This design was run with a modified .lib file in place of the original IHP SG13G2 PDK's. Gate delays, capacitances and power were changed (see the excerpt below), so these are not the results of the original IHP SG13G2. The PDK's .lef, .gds and wire RC files are unchanged.

File: config.mk
export PLATFORM = ihp-sg13g2
export DESIGN_NAME = usr_serial_tx_ctrl_flat
export DESIGN_NICKNAME = d
export VERILOG_FILES = /design/src/rtl/usr_pkg.sv /design/src/rtl/usr_serial_tx_ctrl_if.sv /design/src/rtl/usr_serial_tx_ctrl.sv /design/src/flat_wrapper.sv
export SDC_FILE = /design/constraint.sdc
export NUM_CORES = 1
export LEC_CHECK = 0
export ABC_AREA = 1
export CORE_AREA = 18 18 81 84
export CTS_CLUSTER_SIZE = 4
export DETAILED_ROUTE_END_ITERATION = 6
export DIE_AREA = 0 0 99 102
export DONT_BUFFER_PORTS = 1
export LIB_FILES = /design/modified/sg13g2_stdcell_typ_1p20V_25C.lib
export PLACE_DENSITY_LB_ADDON = 0.3
export SYNTH_ARGS = -nofsm -noshare
export SYNTH_HDL_FRONTEND = slang
export SYNTH_SLANG_ARGS = --single-unit
File: constraint.sdc
create_clock -name i_clk -period 1.3 [get_ports i_clk]
set_input_delay 0.13 -clock i_clk [delete_from_list [all_inputs] [get_ports i_clk]]
set_output_delay 0.13 -clock i_clk [all_outputs]
set_load 0.01 [all_outputs]
File: src/rtl/usr_pkg.sv
// rtl/usr_pkg.sv - shared mode codes, state encoding and default width for the serial tx slice
package usr_pkg;

    localparam int DEF_DATA_WIDTH = 4;

    localparam logic [1:0] SEL_HOLD = 2'b00;
    localparam logic [1:0] SEL_SHR  = 2'b01;
    localparam logic [1:0] SEL_SHL  = 2'b10;
    localparam logic [1:0] SEL_LOAD = 2'b11;

    typedef enum logic [1:0] {
        ST_IDLE  = 2'b00,
        ST_LOAD  = 2'b01,
        ST_SHIFT = 2'b10,
        ST_DONE  = 2'b11
    } state_t;

endpackage

File: src/rtl/usr_serial_tx_ctrl_if.sv
// rtl/usr_serial_tx_ctrl_if.sv - word/serial handshakes plus shift register control bundle
interface usr_serial_tx_ctrl_if import usr_pkg::*; #(
    parameter int DATA_WIDTH = DEF_DATA_WIDTH,
    parameter int SEL_WIDTH  = 2
);
    logic                  s_valid;
    logic                  s_ready;
    logic [DATA_WIDTH-1:0] s_data;
    logic                  s_msb_first;
    logic                  s_fill;
    logic [DATA_WIDTH-1:0] q_in;
    logic [SEL_WIDTH-1:0]  sel_mux;
    logic [DATA_WIDTH-1:0] in_data;
    logic                  sr;
    logic                  sl;
    logic                  ser_out;
    logic                  ser_valid;
    logic                  ser_ready;
    logic                  busy;
    logic                  done;

    modport slave (
        input  s_valid, s_data, s_msb_first, s_fill, q_in, ser_ready,
        output s_ready, sel_mux, in_data, sr, sl, ser_out, ser_valid, busy, done
    );

    modport master (
        output s_valid, s_data, s_msb_first, s_fill, q_in, ser_ready,
        input  s_ready, sel_mux, in_data, sr, sl, ser_out, ser_valid, busy, done
    );

endinterface

File: src/rtl/usr_serial_tx_ctrl.sv
// rtl/usr_serial_tx_ctrl.sv - loads words into the universal shift register and streams them out serially
module usr_serial_tx_ctrl import usr_pkg::*; #(
    parameter int DATA_WIDTH = DEF_DATA_WIDTH,
    parameter int SEL_WIDTH  = 2,
    parameter int CNT_WIDTH  = 3
) (
    input  logic              i_clk,
    input  logic              clr,
    usr_serial_tx_ctrl_if.slave bus
);

    state_t                r_state;
    state_t                w_next;
    logic [DATA_WIDTH-1:0] r_word;
    logic                  r_msb;
    logic                  r_fill;
    logic [CNT_WIDTH-1:0]  r_cnt;

    logic                  w_accept;
    logic                  w_shift;
    logic                  w_last;
    logic [SEL_WIDTH-1:0]  w_sel;
    logic [DATA_WIDTH-1:0] w_in_data;
    logic                  w_sr;
    logic                  w_sl;

    assign w_accept = (r_state == ST_IDLE) && bus.s_valid;
    assign w_shift  = (r_state == ST_SHIFT) && bus.ser_ready;
    assign w_last   = (r_cnt == CNT_WIDTH'(DATA_WIDTH - 1));

    always_ff @(posedge i_clk or negedge clr) begin
        if (!clr) begin
            r_state <= ST_IDLE;
        end else begin
            r_state <= w_next;
        end
    end

    // Direction and fill are frozen at capture so mid-word input changes cannot corrupt the stream.
    always_ff @(posedge i_clk or negedge clr) begin
        if (!clr) begin
            r_word <= '0;
            r_msb  <= 1'b0;
            r_fill <= 1'b0;
            r_cnt  <= '0;
        end else if (w_accept) begin
            r_word <= bus.s_data;
            r_msb  <= bus.s_msb_first;
            r_fill <= bus.s_fill;
            r_cnt  <= '0;
        end else if (w_shift) begin
            r_cnt  <= r_cnt + CNT_WIDTH'(1);
        end
    end

    always_comb begin
        w_next = r_state;
        case (r_state)
            ST_IDLE:  if (bus.s_valid) w_next = ST_LOAD;
            ST_LOAD:  w_next = ST_SHIFT;
            ST_SHIFT: if (bus.ser_ready && w_last) w_next = ST_DONE;
            ST_DONE:  w_next = ST_IDLE;
            default:  w_next = ST_IDLE;
        endcase
    end

    always_comb begin
        w_sel     = SEL_WIDTH'(SEL_HOLD);
        w_in_data = '0;
        w_sr      = 1'b0;
        w_sl      = 1'b0;
        case (r_state)
            ST_LOAD: begin
                w_sel     = SEL_WIDTH'(SEL_LOAD);
                w_in_data = r_word;
            end
            ST_SHIFT: begin
                if (bus.ser_ready) begin
                    w_sel = r_msb ? SEL_WIDTH'(SEL_SHL) : SEL_WIDTH'(SEL_SHR);
                    w_sr  = r_msb ? 1'b0 : r_fill;
                    w_sl  = r_msb ? r_fill : 1'b0;
                end
            end
            default: ;
        endcase
    end

    assign bus.sel_mux   = w_sel;
    assign bus.in_data   = w_in_data;
    assign bus.sr        = w_sr;
    assign bus.sl        = w_sl;
    assign bus.s_ready   = (r_state == ST_IDLE);
    assign bus.busy      = (r_state != ST_IDLE);
    assign bus.ser_valid = (r_state == ST_SHIFT);
    assign bus.done      = (r_state == ST_DONE);
    assign bus.ser_out   = r_msb ? bus.q_in[DATA_WIDTH-1] : bus.q_in[0];

endmodule
File: src/flat_wrapper.sv
// flat-port wrapper written by rule: the top's interface ports become plain ports
module usr_serial_tx_ctrl_flat import usr_pkg::*;
#(
    parameter int DATA_WIDTH = DEF_DATA_WIDTH,
    parameter int SEL_WIDTH  = 2,
    parameter int CNT_WIDTH  = 3
)
  (i_clk, clr, bus_s_valid, bus_s_data, bus_s_msb_first, bus_s_fill, bus_q_in, bus_ser_ready, bus_s_ready, bus_sel_mux, bus_in_data, bus_sr, bus_sl, bus_ser_out, bus_ser_valid, bus_busy, bus_done);
  usr_serial_tx_ctrl_if #(.DATA_WIDTH(DATA_WIDTH), .SEL_WIDTH(SEL_WIDTH)) bus_i ();
  input  logic i_clk;
  input  logic clr;
  input wire logic [$bits(bus_i.s_valid)-1:0] bus_s_valid;
  input wire logic [$bits(bus_i.s_data)-1:0] bus_s_data;
  input wire logic [$bits(bus_i.s_msb_first)-1:0] bus_s_msb_first;
  input wire logic [$bits(bus_i.s_fill)-1:0] bus_s_fill;
  input wire logic [$bits(bus_i.q_in)-1:0] bus_q_in;
  input wire logic [$bits(bus_i.ser_ready)-1:0] bus_ser_ready;
  output wire logic [$bits(bus_i.s_ready)-1:0] bus_s_ready;
  output wire logic [$bits(bus_i.sel_mux)-1:0] bus_sel_mux;
  output wire logic [$bits(bus_i.in_data)-1:0] bus_in_data;
  output wire logic [$bits(bus_i.sr)-1:0] bus_sr;
  output wire logic [$bits(bus_i.sl)-1:0] bus_sl;
  output wire logic [$bits(bus_i.ser_out)-1:0] bus_ser_out;
  output wire logic [$bits(bus_i.ser_valid)-1:0] bus_ser_valid;
  output wire logic [$bits(bus_i.busy)-1:0] bus_busy;
  output wire logic [$bits(bus_i.done)-1:0] bus_done;
  assign bus_i.s_valid = bus_s_valid;
  assign bus_i.s_data = bus_s_data;
  assign bus_i.s_msb_first = bus_s_msb_first;
  assign bus_i.s_fill = bus_s_fill;
  assign bus_i.q_in = bus_q_in;
  assign bus_i.ser_ready = bus_ser_ready;
  assign bus_s_ready = bus_i.s_ready;
  assign bus_sel_mux = bus_i.sel_mux;
  assign bus_in_data = bus_i.in_data;
  assign bus_sr = bus_i.sr;
  assign bus_sl = bus_i.sl;
  assign bus_ser_out = bus_i.ser_out;
  assign bus_ser_valid = bus_i.ser_valid;
  assign bus_busy = bus_i.busy;
  assign bus_done = bus_i.done;
  usr_serial_tx_ctrl #(.DATA_WIDTH(DATA_WIDTH), .SEL_WIDTH(SEL_WIDTH), .CNT_WIDTH(CNT_WIDTH)) u_core (.i_clk(i_clk), .clr(clr), .bus(bus_i));
endmodule
File: ihp-sg13g2_excerpts/config.mk
# Excerpt of ihp-sg13g2/config.mk
# The design's config.mk overrides what is set with ?=.
export DONT_USE_CELLS += \
sg13g2_lgcp_1 \
sg13g2_sighold \
sg13g2_slgcp_1 \
sg13g2_dfrbp_2
export MIN_ROUTING_LAYER    ?= Metal2
export MAX_ROUTING_LAYER    ?= Metal5
File: ihp-sg13g2_excerpts/tech.lef
# Excerpt of ihp-sg13g2/lef/sg13g2_tech.lef
LAYER Metal2
  TYPE ROUTING ;
  DIRECTION VERTICAL ;
  PITCH 0.48 ;
  WIDTH 0.20 ;
END Metal2
LAYER Metal3
  TYPE ROUTING ;
  DIRECTION HORIZONTAL ;
  PITCH 0.42 ;
  WIDTH 0.20 ;
END Metal3
LAYER Metal4
  TYPE ROUTING ;
  DIRECTION VERTICAL ;
  PITCH 0.48 ;
  WIDTH 0.20 ;
END Metal4
LAYER Metal5
  TYPE ROUTING ;
  DIRECTION HORIZONTAL ;
  PITCH 0.42 ;
  WIDTH 0.20 ;
END Metal5
# Excerpt of ihp-sg13g2/lef/sg13g2_stdcell.lef
SITE CoreSite
  CLASS CORE ;
  SIZE 0.48 BY 3.78 ;
END CoreSite
File: ihp-sg13g2_excerpts/setRC.tcl
# Excerpt of ihp-sg13g2/setRC.tcl
# Resistance in kohm and capacitance in pF, per um of wire. Final timing uses extracted values instead.
set_layer_rc -layer Metal2 -resistance 2.53519E-03 -capacitance 1.69121E-04
set_layer_rc -layer Metal3 -resistance 1.54329E-03 -capacitance 1.82832E-04
set_layer_rc -layer Metal4 -resistance 6.31424E-04 -capacitance 1.66454E-04
set_layer_rc -layer Metal5 -resistance 6.84051E-04 -capacitance 8.57431E-05
set_wire_rc -signal -resistance 2.07259E-03 -capacitance 1.73072E-04
set_wire_rc -clock -resistance 2.48603E-03 -capacitance 1.44812E-04
File: ihp-sg13g2_excerpts/modified/cells.lib
/* modified .lib (not the original values) */
/* Excerpt of the modified library that the flow read. Cells: for some kinds of gate, the type with
   the most total area after synthesis. Some cells of the worst setup path after layout are
   included. Delay tables are given for some arcs of that path, cut to the rows and columns near its
   slews and loads. The other tables are samples, cut to their first index points. Other cells,
   attributes and tables are omitted. */
/* /design/modified/sg13g2_stdcell_typ_1p20V_25C.lib (modified) */
library (sg13g2_stdcell_typ_1p20V_25C) {
  delay_model : table_lookup;
  capacitive_load_unit (1,pf);
  leakage_power_unit : "1pW";
  time_unit : "1ns";
  voltage_unit : "1V";
  nom_voltage : 1.2;
  power_lut_template (POWER_7x7ds1) {
    variable_1 : input_transition_time;
    variable_2 : total_output_net_capacitance;
  }
  lu_table_template (TIMING_DELAY_7x7ds1) {
    variable_1 : input_net_transition;
    variable_2 : total_output_net_capacitance;
  }
  power_lut_template (passive_POWER_7x1ds1) {
    variable_1 : input_transition_time;
  }
  cell (sg13g2_a21oi_1) {
    area : 9.072;
    cell_leakage_power : 262.152;
    pin (Y) {
      direction : "output";
      function : "!((A1*A2)+B1)";
      timing () {
        related_pin : "A1";
        timing_sense : negative_unate;
        timing_type : combinational;
        cell_rise (TIMING_DELAY_7x7ds1) {
          index_1 ("0.0186, 0.0966");
          index_2 ("0.001, 0.0234");
          values ( \
            "0.0342444, 0.130453", \
            "0.0530329, 0.154148" \
          );
        }
      }
    }
    pin (A1) {
      direction : "input";
      capacitance : 0.00286322;
      rise_capacitance : 0.00283662;
      fall_capacitance : 0.00288982;
    }
    pin (A2) {
      direction : "input";
      capacitance : 0.00289702;
      rise_capacitance : 0.00294103;
      fall_capacitance : 0.002853;
    }
    pin (B1) {
      direction : "input";
      capacitance : 0.00273438;
      rise_capacitance : 0.00280136;
      fall_capacitance : 0.0026674;
    }
  }
  cell (sg13g2_and3_1) {
    area : 12.7008;
    cell_leakage_power : 341.722;
    pin (X) {
      direction : "output";
      function : "(A*B*C)";
      timing () {
        related_pin : "A";
        timing_sense : positive_unate;
        timing_type : combinational;
        cell_rise (TIMING_DELAY_7x7ds1) {
          index_1 ("0.0186, 0.0966");
          index_2 ("0.001, 0.0234, 0.039");
          values ( \
            "0.0494452, 0.0910294, 0.115209", \
            "0.066935, 0.1088, 0.133138" \
          );
        }
      }
    }
    pin (A) {
      direction : "input";
      capacitance : 0.00309358;
      rise_capacitance : 0.00308489;
      fall_capacitance : 0.00310225;
    }
    pin (B) {
      direction : "input";
      capacitance : 0.00306758;
      rise_capacitance : 0.00311897;
      fall_capacitance : 0.00301619;
    }
    pin (C) {
      direction : "input";
      capacitance : 0.00307743;
      rise_capacitance : 0.00314346;
      fall_capacitance : 0.00301139;
    }
  }
  cell (sg13g2_buf_4) {
    area : 14.5152;
    cell_leakage_power : 455.428;
    pin (X) {
      direction : "output";
      function : "A";
      timing () {
        related_pin : "A";
        timing_sense : positive_unate;
        timing_type : combinational;
        cell_rise (TIMING_DELAY_7x7ds1) {
          index_1 ("0.0186, 0.0966");
          index_2 ("0.001, 0.0936, 0.156");
          values ( \
            "0.0510211, 0.10546, 0.137156", \
            "0.0810446, 0.136335, 0.167866" \
          );
        }
      }
    }
    pin (A) {
      direction : "input";
      capacitance : 0.00451662;
      rise_capacitance : 0.00470822;
      fall_capacitance : 0.00432503;
    }
  }
  cell (sg13g2_dfrbpq_1) {
    area : 48.9888;
    cell_leakage_power : 581.988;
    pin (Q) {
      direction : "output";
      function : "IQ";
      timing () {
        related_pin : "CLK";
        timing_sense : non_unate;
        timing_type : rising_edge;
        cell_fall (TIMING_DELAY_7x7ds1) {
          index_1 ("0.0186, 0.0966, 0.174");
          index_2 ("0.0234, 0.039");
          values ( \
            "0.179841, 0.209609", \
            "0.212294, 0.242179", \
            "0.234012, 0.263864" \
          );
        }
      }
    }
    pin (CLK) {
      direction : "input";
      capacitance : 0.0026312;
      rise_capacitance : 0.00282088;
      fall_capacitance : 0.00240989;
      internal_power () {
        rise_power (passive_POWER_7x1ds1) {
          index_1 ("0.0186, 0.0966");
          values ( \
            "0.0174539, 0.0168436" \
          );
        }
      }
    }
    pin (D) {
      direction : "input";
      capacitance : 0.00134864;
      rise_capacitance : 0.00133905;
      fall_capacitance : 0.00135823;
    }
    pin (RESET_B) {
      direction : "input";
      capacitance : 0.00483233;
      rise_capacitance : 0.00484176;
      fall_capacitance : 0.00482446;
    }
    ff (IQ,IQN) {
      clear : "RESET_B'";
      clocked_on : "CLK";
      next_state : "D";
    }
  }
  cell (sg13g2_inv_1) {
    area : 5.4432;
    cell_leakage_power : 73.0837;
    pin (Y) {
      direction : "output";
      function : "!(A)";
    }
    pin (A) {
      direction : "input";
      capacitance : 0.00346961;
      rise_capacitance : 0.00353223;
      fall_capacitance : 0.00340701;
    }
  }
  cell (sg13g2_inv_8) {
    area : 18.144;
    pin (Y) {
      direction : "output";
      function : "!(A)";
      timing () {
        related_pin : "A";
        timing_sense : negative_unate;
        timing_type : combinational;
        cell_rise (TIMING_DELAY_7x7ds1) {
          index_1 ("0.0966, 0.174");
          index_2 ("0.001, 0.1872, 0.312");
          values ( \
            "0.0300496, 0.127015, 0.172225", \
            "0.0366033, 0.160663, 0.211124" \
          );
        }
      }
    }
    pin (A) {
      direction : "input";
      capacitance : 0.0271653;
      rise_capacitance : 0.027651;
      fall_capacitance : 0.0266797;
    }
  }
  cell (sg13g2_mux2_1) {
    area : 18.144;
    cell_leakage_power : 566.58;
    pin (X) {
      direction : "output";
      function : "(!S*A0)+(S*A1)";
      timing () {
        related_pin : "A0";
        timing_sense : positive_unate;
        timing_type : combinational;
        cell_rise (TIMING_DELAY_7x7ds1) {
          index_1 ("0.0186, 0.0966");
          index_2 ("0.001, 0.0234, 0.039");
          values ( \
            "0.0676534, 0.128128, 0.16614", \
            "0.0980647, 0.158824, 0.196918" \
          );
        }
      }
    }
    pin (A0) {
      direction : "input";
      capacitance : 0.00319763;
      rise_capacitance : 0.00324646;
      fall_capacitance : 0.00314879;
    }
    pin (A1) {
      direction : "input";
      capacitance : 0.0033173;
      rise_capacitance : 0.00336594;
      fall_capacitance : 0.00326867;
    }
    pin (S) {
      direction : "input";
      capacitance : 0.00580786;
      rise_capacitance : 0.00586108;
      fall_capacitance : 0.00575463;
    }
  }
  cell (sg13g2_nand2_1) {
    area : 7.2576;
    cell_leakage_power : 95.8698;
    pin (Y) {
      direction : "output";
      function : "!(A*B)";
      internal_power () {
        related_pin : "B";
        rise_power (POWER_7x7ds1) {
          index_1 ("0.0186, 0.0966, 0.174");
          index_2 ("0.001, 0.0234, 0.039");
          values ( \
            "0.00281968, 0.00303295, 0.00299727", \
            "0.00259917, 0.00283617, 0.00284369", \
            "0.00276733, 0.00274703, 0.00280067" \
          );
        }
      }
    }
    pin (A) {
      direction : "input";
      capacitance : 0.00308795;
      rise_capacitance : 0.00313257;
      fall_capacitance : 0.00304332;
    }
    pin (B) {
      direction : "input";
      capacitance : 0.00318659;
      rise_capacitance : 0.00331275;
      fall_capacitance : 0.00306041;
    }
  }
  cell (sg13g2_nand3_1) {
    area : 9.072;
    pin (Y) {
      direction : "output";
      function : "!(A*B*C)";
      timing () {
        related_pin : "A";
        timing_sense : negative_unate;
        timing_type : combinational;
        cell_fall (TIMING_DELAY_7x7ds1) {
          index_1 ("0.0186, 0.0966, 0.174");
          index_2 ("0.001, 0.0234, 0.039");
          values ( \
            "0.0342651, 0.14059, 0.213179", \
            "0.0541481, 0.169323, 0.242326", \
            "0.0667939, 0.196817, 0.271264" \
          );
        }
      }
    }
    pin (A) {
      direction : "input";
      capacitance : 0.00308135;
      rise_capacitance : 0.00311984;
      fall_capacitance : 0.00304287;
    }
    pin (B) {
      direction : "input";
      capacitance : 0.00322015;
      rise_capacitance : 0.00333295;
      fall_capacitance : 0.00310735;
    }
    pin (C) {
      direction : "input";
      capacitance : 0.00318771;
      rise_capacitance : 0.00331727;
      fall_capacitance : 0.00305816;
    }
  }
  cell (sg13g2_nor2_1) {
    area : 7.2576;
    cell_leakage_power : 97.0205;
    pin (Y) {
      direction : "output";
      function : "!(A+B)";
    }
    pin (A) {
      direction : "input";
      capacitance : 0.00343597;
      rise_capacitance : 0.00340376;
      fall_capacitance : 0.00346817;
    }
    pin (B) {
      direction : "input";
      capacitance : 0.00329854;
      rise_capacitance : 0.00338183;
      fall_capacitance : 0.00321523;
    }
  }
  cell (sg13g2_nor3_1) {
    area : 9.072;
    pin (Y) {
      direction : "output";
      function : "!(A+B+C)";
      timing () {
        related_pin : "C";
        timing_sense : negative_unate;
        timing_type : combinational;
        cell_rise (TIMING_DELAY_7x7ds1) {
          index_1 ("0.174, 0.3294");
          index_2 ("0.001, 0.0234, 0.039");
          values ( \
            "0.0944697, 0.309334, 0.443434", \
            "0.117041, 0.367952, 0.506375" \
          );
        }
      }
    }
    pin (A) {
      direction : "input";
      capacitance : 0.00340241;
      rise_capacitance : 0.00335625;
      fall_capacitance : 0.00344856;
    }
    pin (B) {
      direction : "input";
      capacitance : 0.00341515;
      rise_capacitance : 0.00340429;
      fall_capacitance : 0.00342602;
    }
    pin (C) {
      direction : "input";
      capacitance : 0.0032756;
      rise_capacitance : 0.00336308;
      fall_capacitance : 0.00318811;
    }
  }
  cell (sg13g2_o21ai_1) {
    area : 9.072;
    cell_leakage_power : 276.075;
    pin (Y) {
      direction : "output";
      function : "!((A1+A2)*B1)";
      timing () {
        related_pin : "A1";
        timing_sense : negative_unate;
        timing_type : combinational;
        cell_rise (TIMING_DELAY_7x7ds1) {
          index_1 ("0.0186, 0.0966");
          index_2 ("0.001, 0.0234");
          values ( \
            "0.0414417, 0.138649", \
            "0.0591159, 0.15874" \
          );
        }
      }
      internal_power () {
        related_pin : "B1";
        rise_power (POWER_7x7ds1) {
          index_1 ("0.0186, 0.0966");
          index_2 ("0.001, 0.0234, 0.039");
          values ( \
            "0.00163983, 0.00213711, 0.00212973", \
            "0.00149133, 0.00190857, 0.0019463" \
          );
        }
      }
    }
    pin (A1) {
      direction : "input";
      capacitance : 0.00337155;
      rise_capacitance : 0.00346418;
      fall_capacitance : 0.00327892;
    }
    pin (A2) {
      direction : "input";
      capacitance : 0.0033406;
      rise_capacitance : 0.00352754;
      fall_capacitance : 0.00315366;
    }
    pin (B1) {
      direction : "input";
      capacitance : 0.00320963;
      rise_capacitance : 0.00329962;
      fall_capacitance : 0.00311964;
    }
  }
  cell (sg13g2_xnor2_1) {
    area : 14.5152;
    cell_leakage_power : 471.336;
    pin (Y) {
      direction : "output";
      function : "!(A^B)";
      timing () {
        related_pin : "A";
        timing_sense : non_unate;
        timing_type : combinational;
        cell_rise (TIMING_DELAY_7x7ds1) {
          index_1 ("0.0186, 0.0966");
          index_2 ("0.001, 0.0234");
          values ( \
            "0.0293739, 0.100664", \
            "0.0442464, 0.118035" \
          );
        }
      }
    }
    pin (A) {
      direction : "input";
      capacitance : 0.00511583;
      rise_capacitance : 0.00514603;
      fall_capacitance : 0.00508563;
    }
    pin (B) {
      direction : "input";
      capacitance : 0.00463036;
      rise_capacitance : 0.00464975;
      fall_capacitance : 0.00461098;
    }
  }
}
The following results are with the modified .lib, not the original.
[Word-level counts from Yosys, hierarchy flattened]
Index checks and enable logic that the tools add are counted.
Cells by class
  add/subtract/negate cells: 1
  eq/ne operators: 6
  muxes and demuxes: 16
  reductions and logical operators: 7
Operator list (count)
  2-bit two-way mux: 4
  2-bit one-hot mux with 4 select lines: 1
  1-bit two-way mux: 7
  3-bit two-way mux: 2
  2-bit equality test (second input constant): 2
  4-bit two-way mux: 1
  2-bit one-hot mux with 2 select lines: 1
  2-bit nonzero test: 2
  3-bit by 1-bit adder with 3-bit output (second input constant): 1
  3-bit by 2-bit equality test with 1-bit output (second input constant): 1
  1-bit logical AND: 3
  2-bit by 1-bit equality test with 1-bit output (second input constant): 1
  2-bit logical NOT: 1
  2-bit by 1-bit inequality test with 1-bit output (second input constant): 1
  2-bit inequality test (second input constant): 1
  2-bit AND reduction: 1
Word-level totals
  bits in registers: 11
  input bits: 14
  output and inout bits: 13
  logic and storage cells: 35

[Depth between registers and ports, before layout]
  depth after elaboration: 4
  depth in mapped cells: 6
  depth with buffers taken out: 5

[Least setup slack after synthesis]
Ideal clock, no wire load.
  path type: reg2out
  start: register u_core.r_state[0]
  end: output port bus_sl
  data arrival time: 541 ps
  required time: 1170 ps
  slack: 629 ps
  cell stages (with the launch flop): 4
  path buffers: 0
  cell sequence: dfrbpq_1 > inv_8 > nand3_1 > nor3_1
On the way
  longest elaborated chain between the ends: 2
Ends and longest elaborated chain
  start, declared: RTL line usr_serial_tx_ctrl.sv:12  | state_t r_state;
  start signal, assigned: RTL line usr_serial_tx_ctrl.sv:35  | r_state <= w_next;
  2-bit equality test: RTL line usr_serial_tx_ctrl.sv:72  | case (r_state)
  1-bit two-way mux: RTL line usr_serial_tx_ctrl.sv:72
  end, declared: RTL line flat_wrapper.sv:22  | output wire logic [$bits(bus_i.sl)-1:0] bus_sl;
Every way passes these cells.

[Worst setup path in the final report]
  start: register u_core.r_state[0]
  end: output port bus_sr
On the way
  longest elaborated chain between the ends: 2
Ends and longest elaborated chain
  2-bit equality test: RTL line usr_serial_tx_ctrl.sv:72
  1-bit two-way mux: RTL line usr_serial_tx_ctrl.sv:72
  end, declared: RTL line flat_wrapper.sv:21  | output wire logic [$bits(bus_i.sr)-1:0] bus_sr;
Every way passes these cells.

[Use of the excerpt's cells after synthesis]
Instances and area
  dfrbpq_1: count 11, area of all instances 538.9 um2
  nand2_1: count 12, area of all instances 87.1 um2
  nand3_1: count 7, area of all instances 63.5 um2
  o21ai_1: count 6, area of all instances 54.4 um2
  inv_1: count 9, area of all instances 49.0 um2
  nor2_1: count 5, area of all instances 36.3 um2
  buf_4: count 2, area of all instances 29.0 um2
  and3_1: count 2, area of all instances 25.4 um2
  a21oi_1: count 2, area of all instances 18.1 um2
  inv_8: count 1, area of all instances 18.1 um2
  mux2_1: count 1, area of all instances 18.1 um2
  nor3_1: count 2, area of all instances 18.1 um2
  xnor2_1: count 1, area of all instances 14.5 um2
  types not in the excerpt (3): count 6, area of all instances 59.9 um2
  all cells: count 67, area of all instances 1030.6 um2

[Slew, load and delay along the final worst setup path]
Extracted parasitics: loads include the wires, and delays are computed at the effective capacitance, not at the whole load.
Start of the path
  path type: reg2out
  launch clock arrival: 0.1196 ns
Arc by arc
  dfrbpq_1: arc CLK->Q, edges rise->fall, wire delay to the input 0.0000 ns, input slew 0.0471 ns, load capacitance 0.0356 pF, arc delay 0.2148 ns
  inv_8: arc A->Y, edges fall->rise, wire delay to the input 0.0004 ns, input slew 0.0983 ns, load capacitance 0.0198 pF, arc delay 0.0400 ns
  nand3_1: arc A->Y, edges rise->fall, wire delay to the input 0.0002 ns, input slew 0.0311 ns, load capacitance 0.0312 pF, arc delay 0.1811 ns
  nor3_1: arc C->Y, edges fall->rise, wire delay to the input 0.0007 ns, input slew 0.2116 ns, load capacitance 0.0122 pF, arc delay 0.2113 ns
At the end point
  data arrival time: 0.7682 ns
  required time: 1.1700 ns
  slack: 0.4018 ns

The following results are with the modified .lib, not the original.
==> impl_results.md <==
* Run status: complete, no violations
* Sequential area share after synthesis at 52.29%
* Leakage power at 227.8 nW
* RSZ-0062 raised after global routing: no
* Pwr dens at 1480 nW/um2
* RR Startpoint: u_core.r_state[1]
* Synth top area share at 52.29%
* Worst-skew pair later-pin latency at 120 ps
* CP startpoint kind: flop
* # setup viols final at 0
* Clk buf depth at 2
* Port bufs at 0
* Top cells by area, synth: dfrbpq_1 (52%), nand2_1 (8.5%), nand3_1 (6.2%)
* Synth-to-Final Area Change at 1.937%
* Cell Area, Synth at 1031 um2
* Count leader, synth: nand2_1
* # diodes at 0
* # hold bufs at CTS at 0
* Area of the multi-input gates at 395.5 um2
* Num Clock Sinks at 11
* Rows at 17
* Die ar. at 10100 um2
* FF-to-FF path depth at 5
* Area after DPL at 1016 um2
* Ys flop type: dfrbpq_1
* Placer Congestion at 0.4933
* Cell Count, Final, Fillers Out at 71
* Worst slew pin tran at 211.5 ps
* F_max at 1113 MHz
* Crit end category: primary output
* Synthesized flop and latch total at 11
* WP data required at 1170 ps
* Yosys warns at 1
* Vias in the first global route at 445
* Top post-synthesis cells by count: nand2_1 (12), dfrbpq_1 (11), inv_1 (9), nand3_1 (7), o21ai_1 (6)
* WP data arrival at 770 ps
* Final Cycle Share at 69.09%
* Fill cells at 283
* R2R setup slack at 590 ps
* Max-fanout violation count at 0
* Via density per instance at 5.662
* Post-CTS Repair Setup Buffers at 0
* WL final at 1.905 mm
* Slew Viols, Final at 0
* Net Count, Synth at 81
* Initial antenna violation count at 0
* Detail Route Metal3 WL at 807 um
* Post-Syn Area per Cell at 15.38 um2
* Worst VDD drop at 0.006615 V
* Vias post-DR at 402
* Metal4 WL post-DR at 15 um
* Max_cap viols at 0
* GRT Util Overall at 2.879%
* Final Critical Period at 898.2 ps
* # Taps at 0
* Total power at 1.555 mW
* Die width at 99 um
* CTS tree: done
* DRT Metal2 WL at 1.082 mm
* IO Pins at 27
* First-pass GRT wire length at 2.995 mm
* DRT Pass-1 Iters at 3
* Starting Density at 25.70%
* Core Region at 4010 um2
* Worst slew margin at 91.56%
* CP max FO at 7
* Synth cell types at 16
* Final ANT Viol Nets at 0
* R2R Path End: u_core.r_msb
* DRC viols at 0
* Total global routing overflow at 0
* Die extent in y at 102 um
* Layout Nets at 86
* Final Hold Vio Count at 0
* Setup_tns at 0 ps
* Root Driver: buf_2
* CP Class: reg2out
* Avg WL per Cell at 26.83 um
* Synth Instances at 67
* Clock Skews at 1.109 ps
* Final Core Density at 26.20%
* Detailed placer's ending HPWL at 1.510 mm
* Worst hold path type: in2async
* Worst-path clk slew at 50 ps
* CTS Buf Count at 3
* Share of cells above drive strength 1 at 5.634%
* CTS H-tree depth at 1
* Register area at 538.9 um2
* Dominant cell type by area after synthesis: dfrbpq_1
* Iteration-0 DRC Markers at 19
* Design Area, Final at 1051 um2
* Largest net degree at the start of global routing at 12
* Cells resized by post-CTS repair at 0
* Placed cell count at 67
kinds of logic (layout without fill, tap and decap cells):
logic type | Yosys count | after routing | share of synthesized area (%)
simple gates | 33 | 33 | 26.76
buf+inv | 12 | 16 | 9.331
flops | 11 | 11 | 52.29
compound gates | 8 | 8 | 7.042
xor+xnor | 2 | 2 | 2.817
mux | 1 | 1 | 1.761
per-stage QoR:
stage	worst slack [ps]	hold WS, ps
global placement	523.7	216.3
global route	327.2	79.52
floorplan	629.0	209.6
finish	401.8	87.61
detailed placement	528.7	216.8
CTS	385.3	86.66
final cells by class:
cell class,instances,area share (%)
repair buffers,2,1.382
clock buffers,4,3.282
inverters,10,6.390
multi-input cells,44,37.65
flip-flops and latches,11,51.30
sequential cells by signal, indices dropped and copies added (netlist names):
signal and flops:
u_core.r_word 4, u_core.r_cnt 3, u_core.r_state 2, u_core.r_fill 1, u_core.r_msb 1
critical path, cell delays in order (launching register included):
cell and delay [ps]:
dfrbpq_1 210, inv_8 40, nand3_1 180, nor3_1 210
cells in the final DEF (no fill, tap or decap), types with 2 or more instances in the layout:
master	instances
a21oi_1	2
and3_1	2
buf_1	3
buf_2	3
dfrbpq_1	11
inv_1	9
nand2_1	12
nand3_1	7
nor2_1	5
nor2b_1	4
nor3_1	2
o21ai_1	6
routing by layer:
layer | global-route usage (%) | share of wire [%] | up-vias
Metal5 | 0 | 0 | -
Metal4 | 0 | 0.79 | 0
Metal3 | 4.422 | 42 | 2
Metal2 | 7.381 | 57 | 171
Metal1 | - | - | 229
how the worst max path moves through the flow:
stage | from | endpoint | slack (ps) | cells after the start
4_1_cts | u_core.r_state[0] | bus_sl | 390 | 3
6_report | u_core.r_state[0] | bus_sr | 400 | 3
5_1_grt | u_core.r_state[0] | bus_sr | 330 | 3
2_1_floorplan | u_core.r_state[0] | bus_sl | 630 | 3
3_3_place_gp | u_core.r_state[0] | bus_sr | 520 | 3
3_5_place_dp | u_core.r_state[0] | bus_sr | 530 | 3
power breakdown:
group	total, mW	internal (mW)	switching [mW]
Clock	0.126	0.0516	0.0741
Combinational	0.338	0.146	0.192
Sequential	1.09	1.02	0.0695
Total	1.55	1.22	0.335
No activity file was read; power rests on OpenSTA's default activity.
